`src/rtl/alu_sequencer.sv`:
```
// Instruction sequencer for the 8-bit ALU: register file, TMP/ACC staging,
// flag latch and a three-step execute stepper behind a valid/ready handshake.
module alu_sequencer #(
  parameter int WIDTH = 8,
  parameter int NREG  = 4
) (
  input  logic             wclk,
  input  logic             wreset,
  input  logic             winstr_valid,
  output logic             winstr_ready,
  input  logic [7:0]       binstr,
  input  logic             wwr_en,
  input  logic [1:0]       bwr_sel,
  input  logic [WIDTH-1:0] bwr_data,
  input  logic [1:0]       brd_sel,
  output logic [WIDTH-1:0] brd_data,
  output logic [WIDTH-1:0] balu_a,
  output logic [WIDTH-1:0] balu_b,
  output logic             walu_ci,
  output logic [2:0]       balu_op,
  input  logic [WIDTH-1:0] balu_res,
  input  logic             walu_co,
  input  logic             walu_eq,
  input  logic             walu_al,
  input  logic             walu_z,
  output logic [3:0]       bflags,
  output logic             wdone,
  output logic             werr
);

  typedef enum logic [2:0] {
    IDLE,
    S_TMP,
    S_ACC,
    S_WB,
    S_RET
  } state_t;

  state_t           state, state_next;
  logic [WIDTH-1:0] regs [NREG];
  logic [WIDTH-1:0] tmp, acc;
  logic [7:0]       ir;
  logic [2:0]       op;
  logic [1:0]       ra, rb;
  logic             accept;

  assign op     = ir[6:4];
  assign ra     = ir[3:2];
  assign rb     = ir[1:0];
  assign accept = winstr_valid && winstr_ready;

  always_ff @(posedge wclk or posedge wreset) begin
    if (wreset) state <= IDLE;
    else        state <= state_next;
  end

  always_comb begin
    state_next = state;
    case (state)
      IDLE:    if (accept) state_next = binstr[7] ? S_TMP : S_RET;
      S_TMP:   state_next = S_ACC;
      S_ACC:   state_next = S_WB;
      S_WB:    state_next = IDLE;
      S_RET:   state_next = IDLE;
      default: state_next = IDLE;
    endcase
  end

  always_ff @(posedge wclk or posedge wreset) begin
    if (wreset) begin
      ir  <= '0;
      tmp <= '0;
      acc <= '0;
    end else begin
      if (accept)         ir  <= binstr;
      if (state == S_TMP) tmp <= regs[rb];
      if (state == S_ACC) acc <= balu_res;
    end
  end

  // External writes only land in IDLE, so they can never race a writeback.
  always_ff @(posedge wclk or posedge wreset) begin
    if (wreset) begin
      for (int i = 0; i < NREG; i++) regs[i] <= '0;
    end else if (state == IDLE && wwr_en) begin
      regs[bwr_sel] <= bwr_data;
    end else if (state == S_WB && op != 3'd7) begin
      regs[rb] <= acc;
    end
  end

  always_ff @(posedge wclk or posedge wreset) begin
    if (wreset)                            bflags <= 4'b0000;
    else if (state == S_ACC)               bflags <= {walu_co, walu_al, walu_eq, walu_z};
    else if (state == S_RET && ir == 8'h60) bflags <= 4'b0000;
  end

  always_comb begin
    balu_a       = '0;
    balu_b       = '0;
    balu_op      = 3'd0;
    walu_ci      = 1'b0;
    winstr_ready = (state == IDLE);
    wdone        = (state == S_WB) || (state == S_RET);
    werr         = (state == S_RET) && (ir != 8'h60);
    if (state == S_ACC) begin
      balu_a  = regs[ra];
      balu_b  = tmp;
      balu_op = op;
      walu_ci = (op <= 3'd2) ? bflags[3] : 1'b0;
    end
  end

  assign brd_data = regs[brd_sel];

endmodule

```
`config.mk`:
```
export PLATFORM = asap7
export DESIGN_NAME = alu_sequencer
export DESIGN_NICKNAME = d
export VERILOG_FILES = /design/src/rtl/alu_sequencer.sv
export SDC_FILE = /design/constraint.sdc
export NUM_CORES = 1
export LEC_CHECK = 0
export BUFFER_PORTS_ARGS = -buffer_cell BUFx2_ASAP7_75t_R
export CORE_MARGIN = 1.2
export CORE_UTILIZATION = 45
export CORNER = TC
export CTS_BUF_LIST = BUFx8_ASAP7_75t_R
export DETAILED_ROUTE_END_ITERATION = 12
export GPL_TIMING_DRIVEN = 0
export PLACE_DENSITY = 0.79
export SYNTH_ARGS = -nofsm -noshare
export SYNTH_HDL_FRONTEND = slang
export SYNTH_SLANG_ARGS = --single-unit
```
`constraint.sdc`:
```
# times in ps, capacitances in fF
create_clock -name wclk -period 265 [get_ports wclk]
set_input_delay 53 -clock wclk [delete_from_list [all_inputs] [get_ports wclk]]
set_output_delay 53 -clock wclk [all_outputs]
set_load 1 [all_outputs]
```
# Yosys cells after proc, flatten, opt, wreduce, memory -nomap -nowiden
# Cells that the tools add are included.
# W data, S select, Z words.
# totals
word_cells,66
out_inout_bits,35
reg_bits,63
# op_classes
n_bitwise,4
n_mux,27
n_eq_ne,8
reduce_logical,11
n_lt_le_gt_ge,7
# op_table
op,n
$mux W8,10
$bwmux W32,2
$mux W32,2
$bmux W8 S2,3
$demux W8 S2,2
$ge A3 B3 Y1 const B,4
$not A2 Y3,4
$mux W3,3
$pmux W3 S3,1
$eq A8 B7 Y1 const B,1
$mux W4,2
$ne A8 B7 Y1 const B,1
$logic_and A1 B1 Y1,7
$eq A3 B2 Y1 const B,2
$lt A3 B1 Y1 const B,2
$reduce_bool A2 Y1,2
$eq A3 B1 Y1 const B,1
$eq A3 B3 Y1 const B,1
$le A3 B2 Y1 const B,1
$logic_not A3 Y1,1
$ne A3 B3 Y1 const B,1
$mux W1,2
$ne A2 B1 Y1 const B,1
$logic_or A1 B1 Y1,1

# Depth between registers and ports, before layout
# Gate-level depths: netlist of the first run.
# logic_depth
word_depth,8
ltp_mapped,9

# Worst setup path before layout of the first run
# No wires, ideal clock.
# synth_timing
path_type,flip-flop to flip-flop
from,register state[0]
to,register regs[16] (netlist name)
slack_ps,-35.7
synth_period_minus_slack_ps,300.7
required_time_ps,238.2
arrival_ps,273.9
path_stages_with_launch,10
path_cell_list,DFFASRHQNx1 -> BUFx6f -> AND4x1 -> BUFx6f -> AND3x4 -> BUFx12f -> OAI21x1 -> BUFx6f -> AOI221x1 -> AOI21x1
# synth_via
elab_chain_len,3
# synth_rtl
element,line_no,rtl
"start, declared",39,"state_t state, state_next;"
"start signal, assigned",54,else state <= state_next;
$eq A3 B2 Y1 / $logic_not A3 Y1 (equally long branches),"87, 85",
$logic_and A1 B1 Y1 (on tied branches),"87, 85",
$reduce_bool A2 Y1 (no source line) / $mux W32 (equally long branches),-,
"end signal, assigned by index",86,regs[bwr_sel] <= bwr_data;
"end, declared",40,logic [WIDTH-1:0] regs [NREG];
# Parallel ways exist; a longest one is shown, timed or not.
# A chain may end at the register's enable or synchronous reset.

# Worst setup path in the final report of the first run
# layout_timing
from,register ir[4]
to,output werr
# layout_via
elab_chain_len,2
# layout_rtl
element,line_no,rtl
"start, declared",42,logic [7:0] ir;
"start signal, assigned",75,if (accept) ir <= binstr;
$ne A8 B7 Y1,105,werr = (state == S_RET) && (ir != 8'h60);
$logic_and A1 B1 Y1,105,
"end, declared",28,output logic werr
# Every way passes these cells.

==> metrics.md, run 1 <==
| Metric | Value |
|---|---|
| Root Buffer | BUFx8 |
| Num CTS Buffers | 9 |
| Most common cell after layout, fill and taps aside | BUFx3 |
| RR Startpoint | state[2] |
| R2r setup slk | -30 ps |
| Number of cell rows | 42 |
| Fin. Hold Viols | 0 |
| Largest net degree at the start of global routing | 32 |
| Layout area overhead | 38.86% |
| Max Freq | approximately 3300 MHz |
| Wire length on M4 | between 200 and 250 um |
| Worst-margin pin slew | between 70 and 80 ps |
| Distinct cells, synth | 27 |
| Initial core utilization | 46.07% |
| Diodes inserted | 0 |
| VDD IR max | 7170 uV |
| Crit path launch | ir[4] |
| Clock Latency Late Sink | ~53 ps |
| Slew headroom | between 70% and 80% |
| Top cells by area, synth | DFFASRHQNx1, OA21x2, NAND2x1 |
| Simple-Gate Fraction of Synth Area | between 15 and 20% |
| Drt total wl | roughly 1600 um |
| Die area | slightly below 200 um^2 |
| H-tree depth | 3 |
| Top cell type's share of synthesized area | 39.93% |
| Worst Setup End Kind | output port |
| DR WL/cell | roughly 2.2 um |
| Placed insts | 640 |
| Setup WS post-layout | -39.92 ps |
| Maximum clock insertion buffer count | 2 |
| Sequential-to-total area share from yosys stat | between 30% and 40% |
| TritonCTS clock tree | done |
| Reg2reg end | regs[29] |
| Critical Path Fanout Max | 5 |
| Most frequent cells in the layout | BUFx3, DFFASRHQNx1, TIEHIx1, BUFx2, INVx1 |
| Wl on M2 | between 500 and 600 um |
| Unrepaired setup endpoints after global routing | true |
| Vias in the first global route | about 4600 |
| Req. time, crit path | ~210 ps |
| Power density over the cells | 27620 nW/um^2 |
| Violated checks | negative setup slack |
| Die W | about 14 um |
| Aggregate global routing overflow | 0 |
| Max_cap viols | 0 |
| Hold Path Class | input pin to async pin |
| Synthesis-stage register bit count | 63 |
| Clock Sinks | 63 |
| Skew final | between 2 and 3 ps |
| Worst Path Arrival | between 200 and 300 ps |
| DRT Pass-1 Iters | 4 |
| Core Footprint | about 130 um^2 |
| DR iter-0 viols | 150 |
| Dpl ws | -59.97 ps |
| Layout Nets | about 670 |
| Final Cycle Share | 115.1% |
| Largest family of logic cells by synthesized area | compound AO/OA/AOI/OAI gates |
| XOR/XNOR share of the synthesized area | less than 1% |
| Adder and majority gate portion of the synthesized area | 0% |
| Synthesized area | about 60 um^2 |
| Vias per cell | between 7 and 8 |
| Cell Count, Final, Fillers Out | around 730 |
| Reg2reg path depth | 8 |
| DIE HEIGHT | between 10 and 15 um |
| P_leak | 68.74 nW |
| Largest area contributor in the netlist | DFFASRHQNx1 |
| Compound-Gate Fraction of Synth Area | between 30 and 40% |
| Clock-pin slew on the worst setup and hold paths | between 10 and 15 ps |
| Final Setup Violations | 66 |
| Worst setup SP type | flip-flop |
| Port Buffer Count | 69 |
| Period minus WS final | ~300 ps |
| Share of post-route cells with drive strength above 1 | a little under half |
| Syn. warnings | 1 |
| Post-Syn Instances | 423 |
| Placer Congestion | 0.5947 |
| GRT Overall Usage | under 10% |
| Critical Path End | werr |
| Via Count | 5169 |
| Drc violations | 0 |
| IO Pins | 71 |
| Kind of critical path | flip-flop to output port |
| Status | finished with violations |
| Routed Antenna Nets | 0 |
| Avg Cell Area, Syn | between 0.1 and 0.15 um^2 |
| M3 Routed Length | about 810 um |
| Slew Viols, Final | 0 |
| Hold buffer count at CTS | 0 |
| Dpl hpwl | approximately 1100 um |
| First-pass GRT wire length | 2421 um |
-- area by class of cell --
class,count,area (um^2)
multi-input cells,280,32.22
inverters,50,2.245
repair buffers,143,13.78
flip-flops and latches,63,23.88
fillers,587,46.77
plain buffers,26,3.383
tie cells,63,2.756
clock inverters,4,0.2333
clock buffers,12,2.100
well taps,84,2.449
-- layer usage --
metal / vias up / GRT usage (%)
M7: - / 0
M6: 0 / 0
M5: 2 / 3.013
M4: 61 / 2.330
M3: 430 / 20.90
M2: 2820 / 22.09
M1: 1856 / -
-- worst min path at each step --
stage / startpoint / slack [ps] / to
after detailed placement: ir[7] / 58 / ir[7]
after global placement: ir[7] / 58 / ir[7]
after CTS: wreset / 2 / bflags[0]
after floorplan: binstr[7] / 53 / state[2]
after global routing: wreset / 0.8 / bflags[0]
final: wreset / 3 / bflags[2]
-- logic make-up after synthesis --
| group | count (synthesis) |
|---|---|
| xor+xnor | 1 |
| flops | 63 |
| buf+inv | 79 |
| other cells | 1 |
| compound gates | 168 |
| simple gates | 111 |
-- worst max-delay path, cell delays in order, from the launching register on --
cell	delay (ps)
DFFASRHQNx1	78
AND4x1	36
AND4x1	36
INVx1	10
AND2x2	20
BUFx3	18
-- stage by stage --
step	instance area, um^2	util (%)	TNS, ps	power [W]	hold slack (ps)
global placement	70.01	53.93	-1996	0.001652	57.84
detailed placement	70.67	54.44	-1749	0.001673	58.08
CTS	80.83	62.26	-1349	0.002196	2.083
global route	83.05	63.97	-2032	0.002371	0.7964
finish	83.05	63.97	-1555	0.002294	2.770
floorplan	62.53	-	-467.8	0.001458	53.05
-- Yosys cell counts --
cell type,instances
DFFASRHQNx1,63
INVx1,50
NAND2x1,41
OA21x2,38
NOR2x1,30
OA211x2,30
AO21x1,29
AOI21x1,21
BUFx2,19
AO22x1,14
AOI221x1,14
OR3x1,13
AND3x1,11
OA22x2,10
BUFx6f,9
AO221x1,8
AND2x2,5
AND4x1,4
OAI21x1,3
OR2x2,3
NOR3x2,2
AND3x2,1
AND3x4,1
AO31x2,1
BUFx12f,1
TIEHIx1,1
XOR2x2,1
-- flip-flops by register name, summed over array words and instances (netlist names) --
| name | flops |
|---|---|
| regs | 32 |
| acc | 8 |
| ir | 8 |
| tmp | 8 |
| bflags | 4 |
| state | 3 |
-- report_power, final --
group | switching (W) | total, W | internal (W) | leakage, nW
clock | 0.000107 | 0.000264 | 0.000156 | 3.07
combinational | 0.000636 | 0.00140 | 0.000769 | 54.3
sequential | 0.000134 | 0.000625 | 0.000491 | 11.3
-- what timing repair did --
action,CTS,global route
setup buffers,50,19
resized for setup,87,17
pin swaps,20,11
gates cloned,3,1
setup endpoints to repair,62,70
No activity file was read; power rests on OpenSTA's default activity.
==> run 2: changes to the inputs <==
--- a/config.mk
+++ b/config.mk
@@ -6,7 +6,6 @@
 export NUM_CORES = 1
 export LEC_CHECK = 0
 export BUFFER_PORTS_ARGS = -buffer_cell BUFx2_ASAP7_75t_R
-export CORE_MARGIN = 1.2
 export CORE_UTILIZATION = 45
 export CORNER = TC
 export CTS_BUF_LIST = BUFx8_ASAP7_75t_R
==> run 2 against run 1 <==
  * Global-route usage increased by 0.66 points
  * Final cell count increased by 0.14%
  * Clock power about the same
  * Cell area is 0.70% higher
  * Combinational power hardly changed
  * First-iteration DRC count is 26% lower
  * The run still ends with negative setup slack unresolved
  * Critical path depth stayed put
  * Clock skew rose by 0.93 ps
==> metrics.md, run 2 (synthesis results as in run 1) <==
| Metric | Value |
|---|---|
| Most common cell after layout, fill and taps aside | BUFx3 |
| Setup TNS | -1702 ps (-146.7 ps) |
| Clock Latency Late Sink | 54 ps (about the same) |
| Final Cycle Share | 117.2% (+2.1 points) |
| Status | finished with violations |
| IO Pins | 71 (unchanged) |
| Most frequent cells in the layout | BUFx3, DFFASRHQNx1, TIEHIx1, BUFx2, INVx1 |
| Max Freq | 3221 MHz (-1.8%) |
| Placed insts | 640 (unchanged) |
| Unrepaired setup endpoints after global routing | true |
| Routed Antenna Nets | 0 (unchanged) |
| Hold Path Class | input pin to async pin |
| Initial core utilization | 45.85% (-0.22 points) |
| Layout Nets | 675 (+0.45%) |
| M3 Track Usage GR | 21.62% (+0.72 points) |
| Int Pwr | 0.001430 W (+0.97%) |
| DRT Pass-1 Iters | 4 (unchanged) |
| Hold_ws | 19.02 ps (+16.25 ps) |
| GR Layer Usage M2 | 23.80% (+1.7 points) |
| Total power | 0.002300 W (+0.25%) |
| Worst setup SP type | flip-flop |
| Req. time, crit path | 212 ps (about the same) |
| Aggregate global routing overflow | 0 (unchanged) |
| Critical Path Fanout Max | 5 (unchanged) |
| Max reg flops | 32 (unchanged) |
| GRT Overall Usage | 10.61% (+0.66 points) |
| Fin. Hold Viols | 0 (unchanged) |
| Clock Sinks | 63 (unchanged) |
| M4 Usage GRT | 2.915% (+0.58 points) |
| Sequential cell area | 23.88 um^2 (unchanged) |
| Cell Count, Final, Fillers Out | 726 (+0.14%) |
| Die W | 13.53 um (-2.9%) |
| Clk pwr share | 11.5% (about the same) |
| Psw | 0.0008696 W (-0.92%) |
| Slew headroom | 78.39% (+0.36 points) |
| Diodes inserted | 0 (unchanged) |
| Worst-margin pin slew | 69.15 ps (-1.167 ps) |
| P_leak | 70.37 nW (+2.4%) |
| Drt total wl | 1588 um (-0.44%) |
| Worst Setup End Kind | output port |
| Sw Share | 37.81% (-0.45 points) |
| Layer with the highest usage | M2 |
| Setup WS post-layout | -45.50 ps (-5.574 ps) |
| Final Setup Violations | 64 (-3.0%) |
| Root Buffer | BUFx8 |
| First-pass GRT wire length | 2420 um (about the same) |
| Die area | 183.0 um^2 (-5.7%) |
| Placer Congestion | 0.5750 (-3.3%) |
| Comb pwr share | 61.3% (about the same) |
| Largest Register | regs |
| Slew Viols, Final | 0 (unchanged) |
| Maximum clock insertion buffer count | 2 (unchanged) |
| Dpl hpwl | 1092 um (-1.6%) |
| Kind of critical path | flip-flop to output port |
| Layout area overhead | 39.83% |
| Core Footprint | 130.4 um^2 (+0.47%) |
| Clock-pin slew on the worst setup and hold paths | 15 ps (about the same) |
| Sequential Power Share | 27.2% (about the same) |
| Violated checks | negative setup slack |
| Largest net degree at the start of global routing | 33 (+3.1%) |
| Worst Path Arrival | 258 ps (+6 ps) |
| Num CTS Buffers | 9 (unchanged) |
| Via Count | 5117 (-1.0%) |
| Vias in the first global route | 4695 (+1.1%) |
| Number of cell rows | 42 (unchanged) |
| Util after Layout | 64.12% (+0.15 points) |
| Skew final | 3.915 ps (+0.9332 ps) |
| Power density over the cells | 27500 nW/um^2 (-0.45%) |
| Max_cap viols | 0 (unchanged) |
| H-tree depth | 3 (unchanged) |
| VDD IR max | 7746 uV (+8.0%) |
| DR iter-0 viols | 111 (-26%) |
| Fillers | 603 (+2.7%) |
| Vias per cell | 7.048 (-1.1%) |
| DIE HEIGHT | 13.53 um (-2.9%) |
| TritonCTS clock tree | done |
| Port Buffer Count | 69 (unchanged) |
| Share of post-route cells with drive strength above 1 | 46.42% (-0.072 points) |
| Drc violations | 0 (unchanged) |
| Period minus WS final | 310.5 ps (+5.574 ps) |
| DR WL/cell | 2.187 um (-0.58%) |
| Multi-input gate area | 32.27 um^2 (+0.14%) |
[run 2: cell count changes in the layout (fill, tap and decap cells not counted), moves of 2 or more]
cell,change
INVx2,-2
INVx3,-2
BUFx4f,+2
BUFx6f,-2
BUFx12f,+2
[run 2: area by class of cell]
class                           instances  share of cell area, %
Inverter                               50                  2.702
Buffer                                 27                  4.463
Sequential cell                        63                  28.56
Tie cell                               63                  3.295
Clock inverter                          1                0.05230
Tap cell                               84                  2.929
Multi-Input combinational cell        280                  38.58
Timing Repair Buffer                  145                  16.70
Clock buffer                           13                  2.720
[run 2: power groups by stage]
| stage | clock, W | sequential [W] | combinational (W) |
|---|---|---|---|
| floorplan | 0 | 0.000609 | 0.000849 |
| global placement | 0 | 0.000634 | 0.00102 |
| detailed placement | 0 | 0.000636 | 0.00104 |
| CTS | 0.000266 | 0.000621 | 0.00131 |
| global route | 0.000275 | 0.000634 | 0.00146 |
| finish | 0.000265 | 0.000626 | 0.00141 |
[run 2: what timing repair did]
action | CTS | global route
gates cloned | 3 | 1
setup buffers | 56 | 13
resized for setup | 83 | 24
hold endpoints to repair | 1 | 0
hold buffers | 1 | 0
endpoints found under the setup margin | 62 | 65
pin swaps | 14 | 5
[run 2: worst max-delay path, stage by stage, from the launching register on]
cell	delay, ps
DFFASRHQNx1	78
AND4x1	37
AND4x1	38
INVx1	11
AND2x2	20
BUFx3	18
[run 2: through the flow]
stage / worst slack, ps / area (um^2)
after floorplan: -34.73 / 62.53
after global placement: -57.79 / 70.01
after detailed placement: -61.60 / 70.67
after CTS: -37.39 / 81.14
after global routing: -48.36 / 83.63
final: -45.50 / 83.63
[run 2: metal layers]
layer	vias to the layer above	wire (um)	part of all wire, %
M7	-	4	0.25
M4	56	216	14
M5	2	60	3.8
M2	2754	515	32
M6	2	0	0
M1	1860	-	-
M3	443	790	50
[run 2: path summary, 6_finish.rpt]
path | start | end | slack, ps | depth (start not counted)
max | ir[4] | werr | -45 | 5
min | wreset | bflags[3] | 19 | 3
max reg2reg | state[0] | regs[26] | -32 | 9
min reg2reg | ir[7] | ir[7] | 59 | 1
max in group asynchronous | wreset | regs[11] | 191 | 4
min in group wclk | binstr[7] | state[2] | 19 | 2
==> run 3: changes to the inputs <==
--- a/config.mk
+++ b/config.mk
@@ -11,7 +11,7 @@
 export CTS_BUF_LIST = BUFx8_ASAP7_75t_R
 export DETAILED_ROUTE_END_ITERATION = 12
 export GPL_TIMING_DRIVEN = 0
-export PLACE_DENSITY = 0.79
+export PLACE_DENSITY = 0.77
 export SYNTH_ARGS = -nofsm -noshare
 export SYNTH_HDL_FRONTEND = slang
 export SYNTH_SLANG_ARGS = --single-unit
==> run 3 against run 2 <==
  * The run still ends with negative setup slack unresolved
  * Clock power fell by 5%
  * Sequential power barely moved
  * Combinational power barely moved
  * Critical path type unchanged
  * Sequential share of layout area barely moved
  * Die area did not move
  * Power fell by 0.42%
  * Critical path depth rose by 1
  * Worst setup slack improved by 2.0 ps
  * Critical endpoint unchanged
  * Via count rose by 1.3%
  * Register-to-register slack got worse by 5 ps
  * Worst hold slack got worse by 1.3 ps
  * Sequential cell count did not move
==> metrics.md, run 3 (synthesis results as in run 1) <==
| Metric | Value |
|---|---|
| Setup WS post-layout | -43.47 ps (+2.026 ps) |
| Most used cell, CP | AND4x1 |
| Via Count | 5186 (+1.3%) |
| Psw | 0.0008803 W (+1.2%) |
| Power density over the cells | 27410 nW/um^2 (-0.33%) |
| Most common cell after layout, fill and taps aside | BUFx3 |
| Violated checks | negative setup slack |
| R2r setup slk | -37 ps (-5 ps) |
| Worst path cell trace | BUFx6f -> AND4x1 -> AND4x1 -> INVx1 -> AND2x2 -> BUFx3 |
| GRT Overall Usage | 10.72% (+0.11 points) |
| Root Buffer | BUFx8 |
| Util after Layout | 64.06% (about the same) |
| IO Pins | 71 (unchanged) |
| Crit path launch | ir[3] |
| Wl on M2 | 515 um (unchanged) |
| DR iter-0 viols | 106 (-4.5%) |
| Design Area, Final | 83.56 um^2 (about the same) |
| Largest Register | regs |
| Final Setup Violations | 63 (-1.6%) |
| Reg2reg end | regs[31] |
| Worst Path Arrival | 255 ps (-2 ps) |
| Placer Congestion | 0.5996 (+4.3%) |
| Routed Antenna Nets | 0 (unchanged) |
| Period minus WS final | 308.5 ps (-2.026 ps) |
| Most frequent cells in the layout | BUFx3, DFFASRHQNx1, TIEHIx1, BUFx2, INVx1 |
| Int Pwr | 0.001410 W (-1.4%) |
| Vias per cell | 7.114 (+0.93%) |
| TritonCTS clock tree | done |
| Post-placement cell area | 70.61 um^2 (about the same) |
| Stages on the worst setup path | 6 (+1) |
| H-tree depth | 3 (unchanged) |
| Layout Nets | 677 (+0.30%) |
| Max Freq | 3242 MHz (+0.66%) |
| Slew Viols, Final | 0 (unchanged) |
| Vias in the first global route | 4585 (-2.3%) |
| Dpl hpwl | 1109 um (+1.6%) |
| Slowest stage cell on the critical path | DFFASRHQNx1 |
| Critical Path Fanout Max | 6 (+1) |
| Setup TNS | -1668 ps (+34.38 ps) |
| Max reg flops | 32 (unchanged) |
| Sw Share | 38.44% (+0.63 points) |
| Comb pwr share | 61.7% (+0.4 points) |
| Clock Sinks | 63 (unchanged) |
| DRT Pass-1 Iters | 3 (-1) |
| Drc violations | 0 (unchanged) |
| Reg2reg path depth | 9 (unchanged) |
| First-pass GRT wire length | 2411 um (-0.37%) |
| Critical Path End | werr |
| Port Buffer Count | 69 (unchanged) |
| P_leak | 70.09 nW (-0.39%) |
| Clk pwr share | 11.0% (-0.5 points) |
| Diodes inserted | 0 (unchanged) |
| Final Cycle Share | 116.4% (-0.76 points) |
| CP Buf/Inv Count | 3 (+1) |
| Worst-margin pin slew | 93.88 ps (+24.73 ps) |
| Core Footprint | 130.4 um^2 (unchanged) |
| Wire length on M4 | 187 um (-13%) |
| DR WL/cell | 2.165 um (-1.0%) |
| Number of cell rows | 42 (unchanged) |
| Initial core utilization | 45.85% (unchanged) |
| Clock-pin slew on the worst setup and hold paths | 14 ps (about the same) |
| VDD IR max | 7014 uV (-9.4%) |
| Unrepaired setup endpoints after global routing | true |
| Hold buffer count at CTS | 0 (-1) |
| Worst Setup End Kind | output port |
| Sequential Power Share | 27.3% (about the same) |
| Kind of critical path | flip-flop to output port |
| Top delay family on crit path | simple AND/OR/NAND/NOR gates |
| Maximum clock insertion buffer count | 2 (unchanged) |
| Clock Latency Late Sink | 54 ps (about the same) |
| DIE HEIGHT | 13.53 um (unchanged) |
| Max_cap viols | 0 (unchanged) |
| Status | finished with violations |
| Die W | 13.53 um (unchanged) |
| Skew final | 2.867 ps (-1.047 ps) |
| Fin. Hold Viols | 0 (unchanged) |
| Req. time, crit path | 212 ps (about the same) |
| Die area | 183.0 um^2 (unchanged) |
| Crit-path max cell delay | 59 ps (-19 ps) |
| Layout area overhead | 39.71% (about the same) |
| RR Startpoint | state[2] |
| Worst setup SP type | flip-flop |
| Hold Path Class | input pin to async pin |
| M3 Routed Length | 816 um (+3.3%) |
| Aggregate global routing overflow | 0 (unchanged) |
| Largest net degree at the start of global routing | 27 (-18%) |
| Drt total wl | 1578 um (-0.63%) |
| Num CTS Buffers | 9 (unchanged) |
| Share of post-route cells with drive strength above 1 | 47.13% (+0.71 points) |
| Slew headroom | 70.66% (-7.7 points) |
[run 3: area by class of cell]
class | count | area, um^2
Clock inverter | 4 | 0.2624
Fill cell | 660 | 46.87
Buffer | 26 | 3.397
Multi-Input combinational cell | 280 | 32.40
Clock buffer | 11 | 1.925
Sequential cell | 63 | 23.88
Inverter | 50 | 2.245
Timing Repair Buffer | 148 | 14.24
Tap cell | 84 | 2.449
Tie cell | 63 | 2.756
[run 3: power groups by stage]
stage / Combinational (W) / Sequential (W) / Clock, W
after floorplan: 0.000849 / 0.000609 / 0
after global placement: 0.00102 / 0.000637 / 0
after detailed placement: 0.00104 / 0.000640 / 0
after CTS: 0.00132 / 0.000622 / 0.000252
after global routing: 0.00146 / 0.000633 / 0.000263
final: 0.00141 / 0.000625 / 0.000253
[run 3: layer usage]
| metal | track usage (%) | up-vias |
|---|---|---|
| M2 | 23.65 | 2834 |
| M4 | 3.180 | 66 |
| M5 | 3.924 | 2 |
| M3 | 21.72 | 419 |
| M1 | - | 1865 |
| M7 | 0 | - |
| M6 | 0 | 0 |
[run 3: worst min path at each step]
stage | from | to | slack, ps
after floorplan | binstr[7] | state[2] | 53
after global placement | ir[7] | ir[7] | 58
after detailed placement | ir[7] | ir[7] | 60
after CTS | binstr[7] | state[2] | 16
after global routing | binstr[7] | state[2] | 18
final | wreset | bflags[2] | 18
[run 3: worst reg2reg max path, stage by stage (launching register included)]
cell         delay (ps)
DFFASRHQNx1          59
BUFx6f               24
AND4x2               43
BUFx6f               25
AO31x2               40
OA21x2               30
BUFx6f               22
BUFx12f              22
NOR2x2               10
AO21x1               22
[run 3: per-stage QoR]
step	hold slack, ps	power (W)	setup slack [ps]	instances
6_report	17.72	0.002290	-43.47	729
4_1_cts	16.49	0.002191	-41.78	713
5_1_grt	17.86	0.002360	-52.63	729
2_1_floorplan	53.05	0.001458	-34.73	485
3_5_place_dp	60.14	0.001678	-62.47	640
3_3_place_gp	57.63	0.001656	-57.34	638
[run 3: repair_timing]
item	4_1_cts	5_1_grt
pin swaps	22	12
hold endpoints to repair	0	0
gates resized for setup	86	24
setup buffers	56	17
cloned	4	0
setup endpoints to repair	62	65
